`config.mk`:
```
export PLATFORM = ihp-sg13g2
export DESIGN_NAME = add_sub_pipe
export DESIGN_NICKNAME = d
export VERILOG_FILES = /design/src/rtl/add_sub_pkg.sv /design/src/rtl/seg7_scan.sv /design/src/rtl/add_sub_pipe.sv
export SDC_FILE = /design/constraint.sdc
export NUM_CORES = 1
export LEC_CHECK = 0
export BUFFER_PORTS_ARGS = -buffer_cell sg13g2_buf_2
export CAP_MARGIN = 20
export CORE_UTILIZATION = 40
export CTS_CLUSTER_DIAMETER = 60
export DETAILED_ROUTE_END_ITERATION = 7
export GPL_TIMING_DRIVEN = 0
export PLACE_DENSITY = 0.66
export RECOVER_POWER = 100
export REMOVE_ABC_BUFFERS = 1
export SYNTH_ARGS = -nofsm -noshare
export SYNTH_HDL_FRONTEND = slang
export SYNTH_SLANG_ARGS = --single-unit
```
`constraint.sdc`:
```
create_clock -name clk -period 2 [get_ports clk]
set_clock_uncertainty 0.05 [all_clocks]
set_input_delay 0.4 -clock clk [delete_from_list [all_inputs] [get_ports clk]]
set_output_delay 0.4 -clock clk [all_outputs]
set_load 0.05 [all_outputs]
```
`src/rtl/add_sub_pkg.sv`:
```
// Shared constants and helpers for the add/subtract pipeline and its hex display.
package add_sub_pkg;

  localparam logic OP_ADD = 1'b0;
  localparam logic OP_SUB = 1'b1;

  // Segment patterns, bit order {g,f,e,d,c,b,a}, active-high
  localparam logic [6:0] SEG_0 = 7'b0111111;
  localparam logic [6:0] SEG_1 = 7'b0000110;
  localparam logic [6:0] SEG_2 = 7'b1011011;
  localparam logic [6:0] SEG_3 = 7'b1001111;
  localparam logic [6:0] SEG_4 = 7'b1100110;
  localparam logic [6:0] SEG_5 = 7'b1101101;
  localparam logic [6:0] SEG_6 = 7'b1111101;
  localparam logic [6:0] SEG_7 = 7'b0000111;
  localparam logic [6:0] SEG_8 = 7'b1111111;
  localparam logic [6:0] SEG_9 = 7'b1101111;
  localparam logic [6:0] SEG_A = 7'b1110111;
  localparam logic [6:0] SEG_B = 7'b1111100;
  localparam logic [6:0] SEG_C = 7'b0111001;
  localparam logic [6:0] SEG_D = 7'b1011110;
  localparam logic [6:0] SEG_E = 7'b1111001;
  localparam logic [6:0] SEG_F = 7'b1110001;

  function automatic logic [6:0] hex_to_seg(input logic [3:0] nib);
    logic [6:0] s;
    s = SEG_0;
    case (nib)
      4'h0: s = SEG_0;
      4'h1: s = SEG_1;
      4'h2: s = SEG_2;
      4'h3: s = SEG_3;
      4'h4: s = SEG_4;
      4'h5: s = SEG_5;
      4'h6: s = SEG_6;
      4'h7: s = SEG_7;
      4'h8: s = SEG_8;
      4'h9: s = SEG_9;
      4'hA: s = SEG_A;
      4'hB: s = SEG_B;
      4'hC: s = SEG_C;
      4'hD: s = SEG_D;
      4'hE: s = SEG_E;
      4'hF: s = SEG_F;
      default: s = SEG_0;
    endcase
    return s;
  endfunction

endpackage

```
`src/rtl/seg7_scan.sv`:
```
// Time-multiplexed hex display driver: one digit enabled per SCAN_DIV clocks.
module seg7_scan
  import add_sub_pkg::*;
#(
  parameter int unsigned NDIG     = 2,
  parameter int unsigned SCAN_DIV = 1024
) (
  input  logic              clk,
  input  logic              rst_n,
  input  logic [NDIG*4-1:0] value,
  output logic [NDIG-1:0]   an,
  output logic [6:0]        seg
);

  localparam int unsigned DW = $clog2(SCAN_DIV);
  localparam int unsigned IW = (NDIG > 1) ? $clog2(NDIG) : 1;

  logic [DW-1:0] div;
  logic [IW-1:0] idx;
  logic [IW-1:0] idx_nxt;
  logic          wrap;

  // Digit index advances once per divider wrap
  always_comb begin
    wrap    = (div == DW'(SCAN_DIV - 1));
    idx_nxt = idx;
    if (wrap) begin
      idx_nxt = (idx == IW'(NDIG - 1)) ? '0 : idx + IW'(1);
    end
  end

  // seg follows the enabled digit; it picks up a new value one cycle after it changes
  always_ff @(posedge clk) begin
    if (!rst_n) begin
      div <= '0;
      idx <= '0;
      an  <= NDIG'(1);
      seg <= SEG_0;
    end else begin
      div <= wrap ? '0 : div + DW'(1);
      idx <= idx_nxt;
      an  <= NDIG'(1) << idx_nxt;
      seg <= hex_to_seg(value[4*idx_nxt +: 4]);
    end
  end

endmodule

```
`src/rtl/add_sub_pipe.sv`:
```
// Registered add/subtract unit with accumulator mode, status flags and hex display.
module add_sub_pipe
  import add_sub_pkg::*;
#(
  parameter  int unsigned WIDTH    = 8,
  parameter  int unsigned SCAN_DIV = 1024,
  localparam int unsigned NDIG     = (WIDTH + 3) / 4
) (
  input  logic             clk,
  input  logic             rst_n,
  input  logic             in_valid,
  output logic             in_ready,
  input  logic [WIDTH-1:0] a,
  input  logic [WIDTH-1:0] b,
  input  logic             sub,
  input  logic             acc_mode,
  input  logic             clr_acc,
  output logic             out_valid,
  input  logic             out_ready,
  output logic [WIDTH-1:0] result,
  output logic             carry,
  output logic             ov,
  output logic             zero,
  output logic             neg,
  output logic [6:0]       seg,
  output logic [NDIG-1:0]  an
);

  logic [WIDTH-1:0] acc;
  logic [WIDTH-1:0] acc_eff;
  logic [WIDTH-1:0] x;
  logic [WIDTH-1:0] bb;
  logic [WIDTH-1:0] sum_r;
  logic             sum_c;
  logic             ov_c;
  logic             accept;

  assign in_ready = !out_valid || out_ready;
  assign accept   = in_valid && in_ready;

  // Subtract is x + ~b + 1; a clear in the same cycle zeroes the accumulator operand
  always_comb begin
    acc_eff        = clr_acc ? '0 : acc;
    x              = acc_mode ? acc_eff : a;
    bb             = (sub == OP_SUB) ? ~b : b;
    {sum_c, sum_r} = {1'b0, x} + {1'b0, bb} + (WIDTH + 1)'(sub == OP_SUB);
    ov_c           = (x[WIDTH-1] == bb[WIDTH-1]) && (sum_r[WIDTH-1] != x[WIDTH-1]);
  end

  always_ff @(posedge clk) begin
    if (!rst_n) begin
      out_valid <= 1'b0;
      result    <= '0;
      carry     <= 1'b0;
      ov        <= 1'b0;
      zero      <= 1'b0;
      neg       <= 1'b0;
      acc       <= '0;
    end else if (accept) begin
      out_valid <= 1'b1;
      result    <= sum_r;
      carry     <= sum_c;
      ov        <= ov_c;
      zero      <= (sum_r == '0);
      neg       <= sum_r[WIDTH-1];
      acc       <= sum_r;
    end else begin
      if (clr_acc) acc <= '0;
      if (out_valid && out_ready) out_valid <= 1'b0;
    end
  end

  seg7_scan #(
    .NDIG     (NDIG),
    .SCAN_DIV (SCAN_DIV)
  ) u_scan (
    .clk   (clk),
    .rst_n (rst_n),
    .value ((4 * NDIG)'(result)),
    .an    (an),
    .seg   (seg)
  );

endmodule
```
Word level (Yosys, flattened, before mapping)
Memory sizes are Yosys's and may differ from the RTL's. A register that Yosys moved wholly into a read port is not among the register bits.
Cells that the tools add are included.
{"block": "op_classes", "n_addsub": 4, "multipliers": 0, "div": 0, "order_cmp": 0, "eq_ne": 3, "shifts": 2, "mux": 8, "n_bitwise": 2, "n_reduce_logical": 9}
{"cell": "two-way mux 8 bit", "count": 4}
{"cell": "adder 10 x 1 -> 10 bit (second input constant)", "count": 1}
{"cell": "== test 10 bit (second input constant)", "count": 1}
{"cell": "adder 8 x 8 -> 9 bit", "count": 1}
{"cell": "adder 9 x 1 -> 9 bit", "count": 1}
{"cell": "logical NOT 8 bit", "count": 1}
{"cell": "NOT 8 bit", "count": 1}
{"cell": "indexed part select 8 x 4 -> 4 bit", "count": 1}
{"cell": "two-way mux 1 bit", "count": 4}
{"cell": "logical AND 1 bit", "count": 3}
{"cell": "logical NOT 1 bit", "count": 2}
{"cell": "nonzero test 2 bit", "count": 1}
{"cell": "OR reduction 2 bit", "count": 1}
{"cell": "<< shifter 1 x 1 -> 2 bit (first input constant)", "count": 1}
{"cell": "adder 1 bit (second input constant)", "count": 1}
{"cell": "== test 1 bit", "count": 1}
{"cell": "logical OR 1 bit", "count": 1}
{"cell": "!= test 1 bit", "count": 1}
{"cell": "NOT 1 bit", "count": 1}
{"block": "word_totals", "reg_bits": 34, "latch_bits": 0, "ramBits": 0, "mem_bits_ro": 112, "inputBits": 23, "output_inout_bits": 23, "elab_cells": 39, "n_memories": 1}
{"name": "(name not given)", "depth": 16, "width": 7, "read_ports": 1, "rd_ports_with_merged_regs": 1, "wr": 0, "line_no": "add_sub_pkg.sv:28", "source": "case (nib)"}

Longest topological paths before layout
Gate-level depths: netlist of run 1.
{"block": "logic_depth", "depth_word": 6, "mapped_depth": 11, "ltp_nobuf": 9}

Modules after synthesis
Synthesis of run 1 repeated with hierarchy kept, for this count alone.
{"block": "unflattened", "cells_unflattened": 392, "hier_area_um2": 5450.3}
{"mod": "add_sub_pipe", "instances": 1, "cells_per_inst": 239, "area_each_um2": 3260.3, "seq_area_each_um2": 979.8}
{"mod": "seg7_scan", "instances": 1, "cells_per_inst": 153, "area_each_um2": 2190.0, "seq_area_each_um2": 930.8}

Worst setup path after synthesis of run 1
OpenSTA, ideal clock, no wires.
{"block": "synth_timing", "path_kind": "input-to-reg", "startpoint": "in acc_mode", "endpoint": "reg zero", "setup_time_ps": 138, "arrival_ps": 1701, "required_ps": 1812, "setup_slack_ps": 111, "cell_stages": 11, "path_buffers": 2, "path_cell_list": "buf_2 buf_2 nand3b_1 a21o_1 a22oi_1 nand2b_1 a21oi_1 nor2_1 xnor2_1 or4_1 a221oi_1"}
{"block": "synth_between", "elab_chain_len": 4}
{"element": "start, declared", "line_no": "add_sub_pipe.sv:16", "source": "input logic acc_mode,"}
{"element": "two-way mux 8 bit", "line_no": "add_sub_pipe.sv:44", "source": "x = acc_mode ? acc_eff : a;"}
{"element": "adder 8 x 8 -> 9 bit", "line_no": "add_sub_pipe.sv:46", "source": "{sum_c, sum_r} = {1'b0, x} + {1'b0, bb} + (WIDTH + 1)'(sub == OP_SUB);"}
{"element": "adder 9 x 1 -> 9 bit", "line_no": "add_sub_pipe.sv:46"}
{"element": "logical NOT 8 bit", "line_no": "add_sub_pipe.sv:64", "source": "zero <= (sum_r == '0);"}
{"element": "end signal, assigned", "line_no": "add_sub_pipe.sv:64"}
{"element": "end, declared", "line_no": "add_sub_pipe.sv:23", "source": "output logic zero,"}
No other way between the ends.
A chain may end at the register's enable or synchronous reset.

Final worst setup path of run 1
Same ends and word-level chain as after synthesis.

==> impl_metrics.csv, run 1 <==
group,metric,value,unit
floorplan,rows,29,
placed_design,place_congestion,0.4852,
setup_path,endpoint_kind,"flip-flop",
logic_synthesis,synth_mux_area_share,2.492,%
final_layout,diodes,0,
logic_synthesis,syn_avg_cell_area,13.89,um^2
sta,fmax,521.1,MHz
worst_hold_path,whs_endpoint,"u_scan.div[0]",
logic_synthesis,yosysUniqueCellTypes,30,
global_routing,grt_antenna_before_repair,0,
final_layout,stdcell_area,6051,um^2
status,outcome,"finished clean",
logic_synthesis,yosys.area_share.xor_xnor,9.684,%
sta,slew_violations,0,
setup_path,path_class,"input pin to flip-flop",
logic_synthesis,synth-seq-cells,39,
clock_tree,cts_max_level,3,
logic_synthesis,synth_compound_area_share,17.58,%
floorplan,coreArea,12310,um^2
logic_synthesis,synth_ff_type,"dfrbpq_1",
route,routed_via_density,5.753,
pwr,swShare,25.36,%
setup_path,cp_slowest_stage_delay,0.17,ns
route,wl_per_cell,21.62,um
sta,fin_crit_sh,95.95,%
job,max_cap_viol_count,0,
clock_tree,cts_sinks,39,
sta,setup_viol,0,
sta,timing.final.crit_period,1.919,ns
floorplan,die_width,147.9,um
worst_hold_path,min_path_type,"flip-flop to flip-flop",
pwr,p_int,1.441,mW
logic_synthesis,yosys.area.top_type,"dfrbpq_1",
route,dr.pass1.iters,4,
setup_path,reg2reg_slack,0.12,ns
setup_path,path_cells,"buf_2 -> buf_4 -> buf_4 -> nand3b_1 -> buf_1 -> a21oi_1 -> nor3_1 -> o21ai_1 -> buf_2 -> nand4_1 -> o21ai_1 -> nor2_2 -> mux2_1 -> a221oi_1",
global_routing,grt_pass1_vias,2748,
sta,rsz0062_at_grt,"true",
logic_synthesis,synth-simple-area-share,28.02,%
global_routing,grt_usage,6.490,%
setup_path,r2r-end,"u_scan.seg[5]",
logic_synthesis,synth_comb_area_leader,"simple AND/OR/NAND/NOR gates",
clock_tree,cts_buffer_depth,2,
logic_synthesis,yosysWarningCount,1,
clock_tree,clk_pin_slew,0.04,ns
sta,hold_violations,0,
clock_tree,cts_tree,"built",
worst_hold_path,min_from,"u_scan.div[0]",
pwr,p_sw,0.4898,mW
floorplan,dieArea,21870,um^2
global_routing,grt_pass1_wl,16.26,mm
sta,relSlewSlack,90.41,%
logic_synthesis,postSynthCellCount,367,
global_routing,grt_max_degree,9,
logic_synthesis,netlist_top_cells_area,"dfrbpq_1 37%, a21oi_1 6.9%, xnor2_1 6.0%",
final_layout,syn_to_final_growth,18.73,%
setup_path,cp.arrival,1.96,ns
floorplan,num_tap_cells,0,
pwr,p_leak,404.0,nW
logic_synthesis,yosysTopAreaCellShare,37.49,%
sta,drv_fanout,0,
route,drt_wl_total,10.25,mm
final_layout,drive_gt1_share,10.55,%
logic_synthesis,synth-seq-area-share,37.49,%
final_layout,nFillCells,804,
placed_design,port_buffers,45,
route,drc,0,
pwr,seqPwrFrac,58.5,%
sta,worst_slew_pin_slew,0.2404,ns
clock_tree,clkLatencyLatePin,0.24,ns
placed_design,hpwl,7.933,mm
final_layout,fin_nets,498,
worst_hold_path,hold_depth,1,
pwr,total_power,1.932,mW
setup_path,crit_path_top_delay_cell,"o21ai_1",
clock_tree,numCtsBuffers,9,
clock_tree,cts-root-buf,"buf_4",
floorplan,ios,46,
pwr,pwr-share-clk,17.8,%
logic_synthesis,synth_area,5097,um^2
setup_path,critical_path.max_fanout,8,
floorplan,start_util,41.39,%
placed_design,postPlaceCellArea,5804,um^2
clock_tree,cts_hold_buffers,0,
route,drt_iter0_markers,165,
setup_path,r2r-start,"u_scan.div[2]",
setup_path,worstPathRequired,2.04,ns
pwr,irDropWorstVdd,0.002752,V
route,ant_nets,0,
global_routing,gr-total-overflow,0,
setup_path,reg2regPathDepth,12,
floorplan,die_h,147.9,um
setup_path,worstSetupStartpointType,"input pin",
pwr,power_density,319.2,nW/um^2
pwr,pwr-share-comb,23.7,%
route,via_count,2727,
[sequential cells by signal (all words and copies together) (netlist names)]
name and count:
result 8, carry 1, ov 1, u_scan.seg 7, acc 8, u_scan.an 2
zero 1, u_scan.div 10, out_valid 1
[cell usage after synthesis (7+ instances only)]
master,count
nand2b_1,12
a21o_1,9
mux2_1,7
nand3b_1,7
nor2b_1,11
buf_1,16
nand3_1,18
a21oi_1,39
xnor2_1,21
nor2_1,35
inv_1,14
a22oi_1,7
xor2_1,13
dfrbpq_1,39
o21ai_1,26
and2_1,14
nor3_1,10
nand2_1,35
[per-layer routing]
layer	track usage (%)	up-vias	wire, um
Metal3	9.838	64	4400
Metal5	0	-	0
Metal1	-	1470	-
Metal2	16.77	1193	5580
Metal4	0.1903	0	265
[repair_timing]
item,CTS,global route
cloned,0,0
pin swaps,4,7
endpoints found under the setup margin,11,12
gates resized for setup,6,14
setup buffers,4,6
[worst max-delay path, delay by kind of cell]
kind	cells	cell delay, ns
buf+inv	5	0.56
compound gates	4	0.45
simple gates	4	0.43
mux	1	0.14
[stage by stage]
step	instances	setup WS [ns]	utilization, %	hold WS (ns)	TNS (ns)
finish	474	0.08107	49.15	0.2494	0
global route	474	-0.02521	49.15	0.2752	-0.03378
CTS	469	0.008003	48.67	0.2797	0
detailed placement	455	-0.4412	47.14	0.2655	-3.202
global placement	430	-0.2546	45.67	0.2544	-2.077
floorplan	385	0.06623	-	0.2292	0
[kinds of logic after synthesis]
logic type,Yosys count
buffers and inverters,34
xor gates and xnor gates,34
and+or+nand+nor,163
other,1
muxes,7
DFF,39
AOI/OAI and AO/OA,89
[how the worst max path moves through the flow]
| stage | start | to | slack, ns | cells after the start |
|---|---|---|---|---|
| floorplan | u_scan.div[0] | u_scan.seg[5] | 0.07 | 9 |
| global placement | u_scan.div[0] | u_scan.seg[5] | -0.25 | 9 |
| detailed placement | acc_mode | zero | -0.44 | 12 |
| CTS | acc_mode | zero | 0.008 | 13 |
| global route | acc_mode | zero | -0.03 | 14 |
| finish | acc_mode | zero | 0.08 | 14 |
[power groups by stage]
stage | Combinational (mW) | Clock (mW) | Sequential [mW]
after global placement | 0.407 | 0 | 1.16
final | 0.457 | 0.344 | 1.13
after detailed placement | 0.445 | 0 | 1.14
after floorplan | 0.245 | 0 | 1.21
after CTS | 0.453 | 0.355 | 1.13
after global routing | 0.502 | 0.392 | 1.13
[cell usage in the layout, fill, tap and decap left out, drive strengths merged, types with 13 or more instances in the layout]
cell type	instances
a21oi	41
and2	14
buf	88
dfrbpq	39
inv	15
nand2	35
nand3	18
nor2	35
o21ai	26
tiehi	39
xnor2	21
xor2	13
[final cells by class]
cell class                      instances  area, um^2  area share (%)
Inverter                               14       76.20           1.259
Clock buffer                            9       130.6           2.159
Sequential cell                        39        1914           31.63
Timing Repair Buffer                   79       656.8           10.85
Tie cell                               39       283.0           4.678
Multi-Input combinational cell        293        2985           49.33
Clock inverter                          1       5.443         0.08996
Power figures use the tool's default switching activity.
==> run 2: changes to the inputs <==
--- a/config.mk
+++ b/config.mk
@@ -16,4 +16,5 @@
 export REMOVE_ABC_BUFFERS = 1
 export SYNTH_ARGS = -nofsm -noshare
 export SYNTH_HDL_FRONTEND = slang
+export SYNTH_HIERARCHICAL = 1
 export SYNTH_SLANG_ARGS = --single-unit
==> run 2 against run 1 <==
Clock power barely moved. Maximum frequency fell by 3.4%. Hold slack improved by 0.017 ns. First-iteration DRC count rose by 36%. Largest power group unchanged. Sequential cell count did not move. Die area rose by 5.3%. Sequential power barely moved. Critical path depth did not move. Synthesized area rose by 6.9%. Total power rose by 2.5%. Largest cell class unchanged. Critical path type unchanged.
==> impl_metrics.csv, run 2 <==
group,metric,value,unit
floorplan,coreArea,13170,um^2
placed_design,hpwl,8.015,mm
job,max_cap_viol_count,0,
logic_synthesis,yosysWarningCount,4,
setup_path,worstPathRequired,2.06,ns
logic_synthesis,synth_ff_type,"dfrbpq_1",
placed_design,dpl_worst_slack,-0.6292,ns
floorplan,dieArea,23020,um^2
logic_synthesis,yosysUniqueCellTypes,37,
global_routing,grt_max_degree,9,
global_routing,grt_usage,6.296,%
pwr,pwr-share-clk,17.3,%
sta,rsz0062_at_grt,"true",
pwr,pwr-share-comb,26.2,%
final_layout,multi_input_area,3128,um^2
global_routing,grt_antenna_before_repair,0,
final_layout,stdcell_area,6566,um^2
global_routing,gr-total-overflow,0,
sta,setup_viol,0,
final_layout,nFillCells,816,
placed_design,place_congestion,0.5000,
final_layout,top_regs,"u_scan/div x10, acc x8, result x8",
logic_synthesis,postSynthCellCount,392,
route,dr.pass1.iters,4,
floorplan,die_width,151.7,um
setup_path,endpoint_kind,"flip-flop",
logic_synthesis,synth.most_common_cell,"a21oi_1",
pwr,total_power,1.981,mW
sta,tns,0,ns
sta,hold_violations,0,
global_routing,grt_pass1_wl,17.27,mm
sta,slew_violations,0,
sta,fin_ws,0.01320,ns
setup_path,critical_path.max_fanout,8,
pwr,p_leak,436.3,nW
logic_synthesis,yosysTopAreaCellShare,35.05,%
pwr,p_int,1.480,mW
sta,fmax,503.3,MHz
final_layout,seqCellArea,1911,um^2
worst_hold_path,min_from,"u_scan/div[0]",
global_routing,grt_pass1_vias,2874,
logic_synthesis,synth_common_cells,"41 x a21oi_1, 39 x dfrbpq_1, 35 x o21ai_1, 33 x nand2_1, 30 x nor2_1",
pwr,power_density,301.6,nW/um^2
clock_tree,cts_hold_buffers,0,
setup_path,path_class,"input pin to flip-flop",
worst_hold_path,min_path_type,"flip-flop to flip-flop",
pwr,swShare,25.27,%
clock_tree,clk_pin_slew,0.04,ns
final_layout,syn_to_final_growth,20.47,%
floorplan,ios,46,
sta,relSlewSlack,88.84,%
final_layout,final_common_cell,"buf_1",
final_layout,fin_nets,542,
route,drt_wl_total,10.59,mm
logic_synthesis,synth_area,5450,um^2
placed_design,port_buffers,45,
clock_tree,cts_sinks,39,
sta,worst_slew_pin_slew,0.2797,ns
logic_synthesis,synth-seq-cells,39,
pwr,seqPwrFrac,56.5,%
setup_path,r2r-end,"carry",
floorplan,start_util,41.38,%
placed_design,postPlaceCellArea,6111,um^2
clock_tree,cts_max_level,3,
sta,drv_fanout,0,
worst_hold_path,whs_endpoint,"u_scan/div[0]",
setup_path,reg2reg_slack,0.13,ns
setup_path,r2r-start,"acc[1]",
status,outcome,"finished clean",
pwr,irDropWorstVdd,0.002957,V
final_layout,layout_common_cells,"68 x buf_1, 41 x a21oi_1, 39 x dfrbpq_1, 39 x tiehi, 35 x o21ai_1",
setup_path,cp.arrival,2.05,ns
final_layout,drive_gt1_share,11.58,%
clock_tree,cts_buffer_depth,2,
sta,fin_crit_sh,99.34,%
setup_path,reg2regPathDepth,11,
route,drt_iter0_markers,224,
final_layout,top_register,"u_scan/div",
pwr,p_sw,0.5006,mW
route,ant_nets,0,
floorplan,die_h,151.7,um
clock_tree,cts-root-buf,"buf_4",
floorplan,num_tap_cells,0,
clock_tree,clkLatencyLatePin,0.23,ns
floorplan,rows,30,
logic_synthesis,yosys.area.top_type,"dfrbpq_1",
setup_path,worstSetupStartpointType,"input pin",
final_layout,largest_reg_flops,10,
route,drc,0,
logic_synthesis,netlist_top_cells_area,"dfrbpq_1 35%, a21oi_1 6.8%, o21ai_1 5.8%",
clock_tree,cts_tree,"built",
worst_hold_path,hold_depth,1,
logic_synthesis,synth-seq-area-share,35.05,%
route,wl_per_cell,20.45,um
route,routed_via_density,5.788,
route,via_count,2998,
sta,timing.final.crit_period,1.987,ns
final_layout,diodes,0,
logic_synthesis,syn_avg_cell_area,13.90,um^2
clock_tree,numCtsBuffers,9,
final_layout,utilization,49.85,%
-- run 2: changes by cell type after synthesis, moves of 4 or more --
cell / delta
a221oi_1: +5
and3_1: +5
inv_1: +6
mux2_2: +4
nand2b_1: +7
nand3_1: -8
nor2_1: -5
nor2b_1: +5
o21ai_1: +9
xnor2_1: -4
-- run 2: routing by layer --
layer   part of all wire (%)  GRT usage (%)  wire, um
Metal4                   3.1              0       328
Metal2                    55          17.05      5780
Metal3                    42          9.126      4482
Metal5                     0              0         0
-- run 2: worst max path at each step --
| stage | from | cells after the start | slack (ns) | to |
|---|---|---|---|---|
| after detailed placement | acc_mode | 12 | -0.63 | zero |
| after CTS | acc_mode | 15 | 0.01 | carry |
| after global routing | acc_mode | 14 | -0.06 | carry |
| after floorplan | clr_acc | 9 | 0.14 | acc[7] |
| after global placement | acc_mode | 10 | -0.30 | zero |
| final | acc_mode | 14 | 0.01 | carry |
-- run 2: power groups by stage --
stage / combinational [mW] / sequential [mW] / clock [mW]
after floorplan: 0.253 / 1.21 / 0
after global placement: 0.410 / 1.16 / 0
after detailed placement: 0.480 / 1.13 / 0
after CTS: 0.503 / 1.12 / 0.354
after global routing: 0.571 / 1.12 / 0.388
final: 0.518 / 1.12 / 0.343
-- run 2: what timing repair did --
action | in CTS | in global routing
gates resized for setup | 16 | 17
gates cloned | 0 | 0
pin swaps | 7 | 9
endpoints found under the setup margin | 11 | 8
setup buffers | 15 | 6
-- run 2: layout make-up --
cell class                 instances  share of cell area (%)
sequential                        39                   29.10
clock buffer                       9                   1.990
multi-input combinational        305                   47.64
timing repair buffer             104                   15.11
tie                               39                   4.311
inverter                          21                   1.768
clock inverter                     1                 0.08290
-- run 2: cell families after synthesis --
kind of cell    share of synthesized area (%)
mux                                     3.129
simple gates                            27.26
xor+xnor                                7.723
buf+inv                                 7.623
other cells                            0.2663
flops                                   35.05
compound gates                          18.94
-- run 2: critical path, stage by stage --
cell and delay, ns:
buf_16 0.06, buf_16 0.07, buf_16 0.07, nand2b_2 0.12, a221oi_1 0.19, or3_2 0.16
a22oi_1 0.09, buf_2 0.11, a21o_1 0.13, a221oi_1 0.22, o21ai_1 0.15, buf_2 0.11
a21o_1 0.12, a21oi_2 0.05
-- run 2: per-stage QoR --
stage | instances | hold slack (ns)
6_report | 518 | 0.2669
5_1_grt | 518 | 0.2773
3_3_place_gp | 449 | 0.2513
4_1_cts | 512 | 0.2664
3_5_place_dp | 488 | 0.2564
2_1_floorplan | 404 | 0.2310
==> run 3: changes to the inputs <==
--- a/config.mk
+++ b/config.mk
@@ -5,13 +5,14 @@
 export SDC_FILE = /design/constraint.sdc
 export NUM_CORES = 1
 export LEC_CHECK = 0
+export ABC_AREA = 1
 export BUFFER_PORTS_ARGS = -buffer_cell sg13g2_buf_2
 export CAP_MARGIN = 20
-export CORE_UTILIZATION = 40
+export CORE_UTILIZATION = 57
 export CTS_CLUSTER_DIAMETER = 60
 export DETAILED_ROUTE_END_ITERATION = 7
 export GPL_TIMING_DRIVEN = 0
-export PLACE_DENSITY = 0.66
+export PLACE_DENSITY = 0.89
 export RECOVER_POWER = 100
 export REMOVE_ABC_BUFFERS = 1
 export SYNTH_ARGS = -nofsm -noshare
==> run 3 against run 2 <==
Sequential cell count unchanged. Critical path depth decreased by 1. Combinational power decreased by 33%. Core utilization increased by 21 points. Sequential share of layout area increased by 8.6 points.
==> impl_metrics.csv, run 3 <==
group,metric,value,unit
setup_path,r2r-end,"u_scan/seg[5]",
floorplan,die_width,121.6,um
sta,setup_viol,0,
worst_hold_path,min_path_type,"flip-flop to flip-flop",
logic_synthesis,yosysUniqueCellTypes,26,
logic_synthesis,syn_avg_cell_area,14.33,um^2
floorplan,num_tap_cells,0,
setup_path,crit_start,"u_scan/div[1]",
clock_tree,numCtsBuffers,9,
placed_design,place_congestion,0.5028,
route,ant_nets,0,
logic_synthesis,synth_ff_type,"dfrbpq_1",
logic_synthesis,synth.most_common_cell,"nand2_1",
clock_tree,cts_hold_buffers,0,
setup_path,endpoint_kind,"flip-flop",
route,drt_wl_total,7.738,mm
clock_tree,cts_max_level,3,
sta,slew_violations,0,
final_layout,final_common_cell,"nand2_1",
logic_synthesis,synth-seq-cells,39,
sta,worst_slew_pin_slew,0.3382,ns
sta,hold_violations,0,
global_routing,grt_pass1_vias,2036,
pwr,irDropWorstVdd,0.004242,V
pwr,p_sw,0.4226,mW
final_layout,fin_nets,427,
floorplan,rows,22,
setup_path,worstSetupStartpointType,"flip-flop",
setup_path,path_class,"flip-flop to flip-flop",
setup_path,reg2reg_slack,0.13,ns
setup_path,crit_path_end,"u_scan/seg[5]",
global_routing,global_route.usage.metal2,21.19,%
clock_tree,clkLatencyLatePin,0.22,ns
floorplan,die_h,121.6,um
final_layout,diodes,0,
final_layout,syn_to_final_growth,18.69,%
logic_synthesis,synth_common_cells,"61 x nand2_1, 39 x dfrbpq_1, 34 x nand3_1, 28 x inv_1, 26 x nand2_2",
final_layout,layout_common_cells,"60 x nand2_1, 42 x buf_1, 39 x tiehi",
placed_design,hpwl,6.342,mm
clock_tree,cts_sinks,39,
clock_tree,cts_tree,"built",
setup_path,critical_path.max_fanout,7,
clock_tree,cts_buffer_depth,2,
sta,whs,0.2174,ns
sta,fin_crit_sh,93.60,%
global_routing,busiest_layer,"Metal2",
route,drc,0,
final_layout,top_register,"u_scan/div",
logic_synthesis,netlist_top_cells_area,"dfrbpq_1 45%, nand2_1 10%, nand3_1 7.2%",
route,routed_via_density,5.213,
logic_synthesis,synth_area,4271,um^2
global_routing,grt_max_degree,9,
logic_synthesis,synth-seq-area-share,44.73,%
global_routing,grt_antenna_before_repair,0,
pwr,p_int,1.396,mW
logic_synthesis,yosysWarningCount,4,
route,dr.pass1.iters,4,
final_layout,drive_gt1_share,16.87,%
logic_synthesis,yosys.area.top_type,"dfrbpq_1",
setup_path,cp.arrival,1.92,ns
pwr,pwr-share-clk,18.2,%
logic_synthesis,postSynthCellCount,298,
floorplan,start_util,59.78,%
pwr,swShare,23.24,%
final_layout,top_regs,"u_scan/div x10, acc x8, result x8",
sta,drv_fanout,0,
route,via_count,2101,
logic_synthesis,yosysTopAreaCellShare,44.73,%
status,outcome,"finished clean",
pwr,power_density,358.7,nW/um^2
job,max_cap_viol_count,0,
pwr,total_power,1.818,mW
route,wl_per_cell,19.20,um
floorplan,ios,46,
pwr,seqPwrFrac,62.6,%
setup_path,r2r-start,"u_scan/div[1]",
global_routing,use_metal3,9.866,%
sta,relSlewSlack,86.51,%
final_layout,largest_reg_flops,10,
sta,timing.final.crit_period,1.872,ns
global_routing,grt_usage,7.423,%
clock_tree,cts-root-buf,"buf_4",
global_routing,gr-total-overflow,0,
placed_design,postPlaceCellArea,4859,um^2
floorplan,dieArea,14780,um^2
clock_tree,clk_pin_slew,0.04,ns
pwr,p_leak,151.4,nW
global_routing,use_metal4,0,%
route,drt_iter0_markers,96,
global_routing,grt_pass1_wl,12.33,mm
floorplan,coreArea,7145,um^2
pwr,pwr-share-comb,19.2,%
sta,fmax,534.2,MHz
setup_path,reg2regPathDepth,13,
placed_design,port_buffers,45,
setup_path,worstPathRequired,2.05,ns
sta,tns,0,ns
final_layout,stdcell_area,5069,um^2
final_layout,utilization,70.95,%
[run 3: cell count changes after synthesis, moves of 13 or more]
| cell | before | now |
|---|---|---|
| nand3_1 | 10 | 34 |
| buf_1 | 17 | 3 |
| nand2_2 | 1 | 26 |
| nor2_1 | 30 | 17 |
| nor2b_1 | 16 | 1 |
| a21oi_1 | 41 | 25 |
| and2_1 | 16 | 0 |
| nand2_1 | 33 | 61 |
| xnor2_1 | 17 | 1 |
| o21ai_1 | 35 | 12 |
| nand2b_1 | 19 | 4 |
[run 3: cells by family after synthesis]
| group | synth area share (%) |
|---|---|
| buffers and inverters | 8.454 |
| AND/OR/NAND/NOR | 32.16 |
| flip-flops | 44.73 |
| AO/OA/AOI/OAI | 7.859 |
| XOR/XNOR | 6.457 |
| other | 0.3398 |
[run 3: power groups by stage]
stage / sequential [mW] / combinational (mW) / clock, mW
after floorplan: 1.21 / 0.183 / 0
after CTS: 1.14 / 0.349 / 0.341
final: 1.14 / 0.349 / 0.331
after detailed placement: 1.15 / 0.348 / 0
after global routing: 1.14 / 0.382 / 0.368
after global placement: 1.15 / 0.328 / 0
[run 3: worst min path at each step]
stage	start	to	slack, ns	cells past startpoint
floorplan	u_scan/div[0]	u_scan/div[0]	0.21	1
global placement	u_scan/div[0]	u_scan/div[0]	0.22	1
detailed placement	u_scan/div[0]	u_scan/div[0]	0.23	1
CTS	u_scan/div[0]	u_scan/div[0]	0.24	1
global route	u_scan/div[0]	u_scan/div[0]	0.23	1
finish	u_scan/div[0]	u_scan/div[0]	0.22	1
[run 3: through the flow]
step / cells / worst slack, ns
2_1_floorplan: 325 / -0.003955
6_report: 403 / 0.1280
3_3_place_gp: 370 / -0.2037
5_1_grt: 403 / -0.03952
3_5_place_dp: 382 / -0.001196
4_1_cts: 392 / 0.02896
[run 3: layer usage]
layer | routed length, um | part of all wire (%) | up-vias
Metal5 | 0 | 0 | -
Metal4 | 320 | 4.1 | 0
Metal3 | 2934 | 38 | 54
Metal2 | 4484 | 58 | 897
Metal1 | - | - | 1150
[run 3: critical path: stages, from the launching register on]
cell	delay [ns]
dfrbpq_1	0.20
nand2_2	0.08
nor3_2	0.14
nand4_1	0.21
nor3_2	0.20
buf_2	0.13
nand3_1	0.07
buf_4	0.10
nand2_2	0.05
o21ai_1	0.19
inv_2	0.06
nand2_1	0.08
o21ai_1	0.11
nand2_1	0.08
[run 3: final cells by class]
| type | count | area, um^2 |
|---|---|---|
| fillers | 367 | 2076 |
| multi-input cells | 215 | 1989 |
| flip-flops and latches | 39 | 1912 |
| repair buffers | 68 | 566.1 |
| tie cells | 39 | 283.0 |
| inverters | 32 | 183.3 |
| clock buffers | 9 | 130.6 |
| clock inverters | 1 | 5.443 |
[run 3: timing repair]
action | 4_1_cts | 5_1_grt
endpoints found under the hold margin | 0 | 0
setup buffers | 0 | 11
resized for setup | 0 | 6
endpoints found under the setup margin | 0 | 7
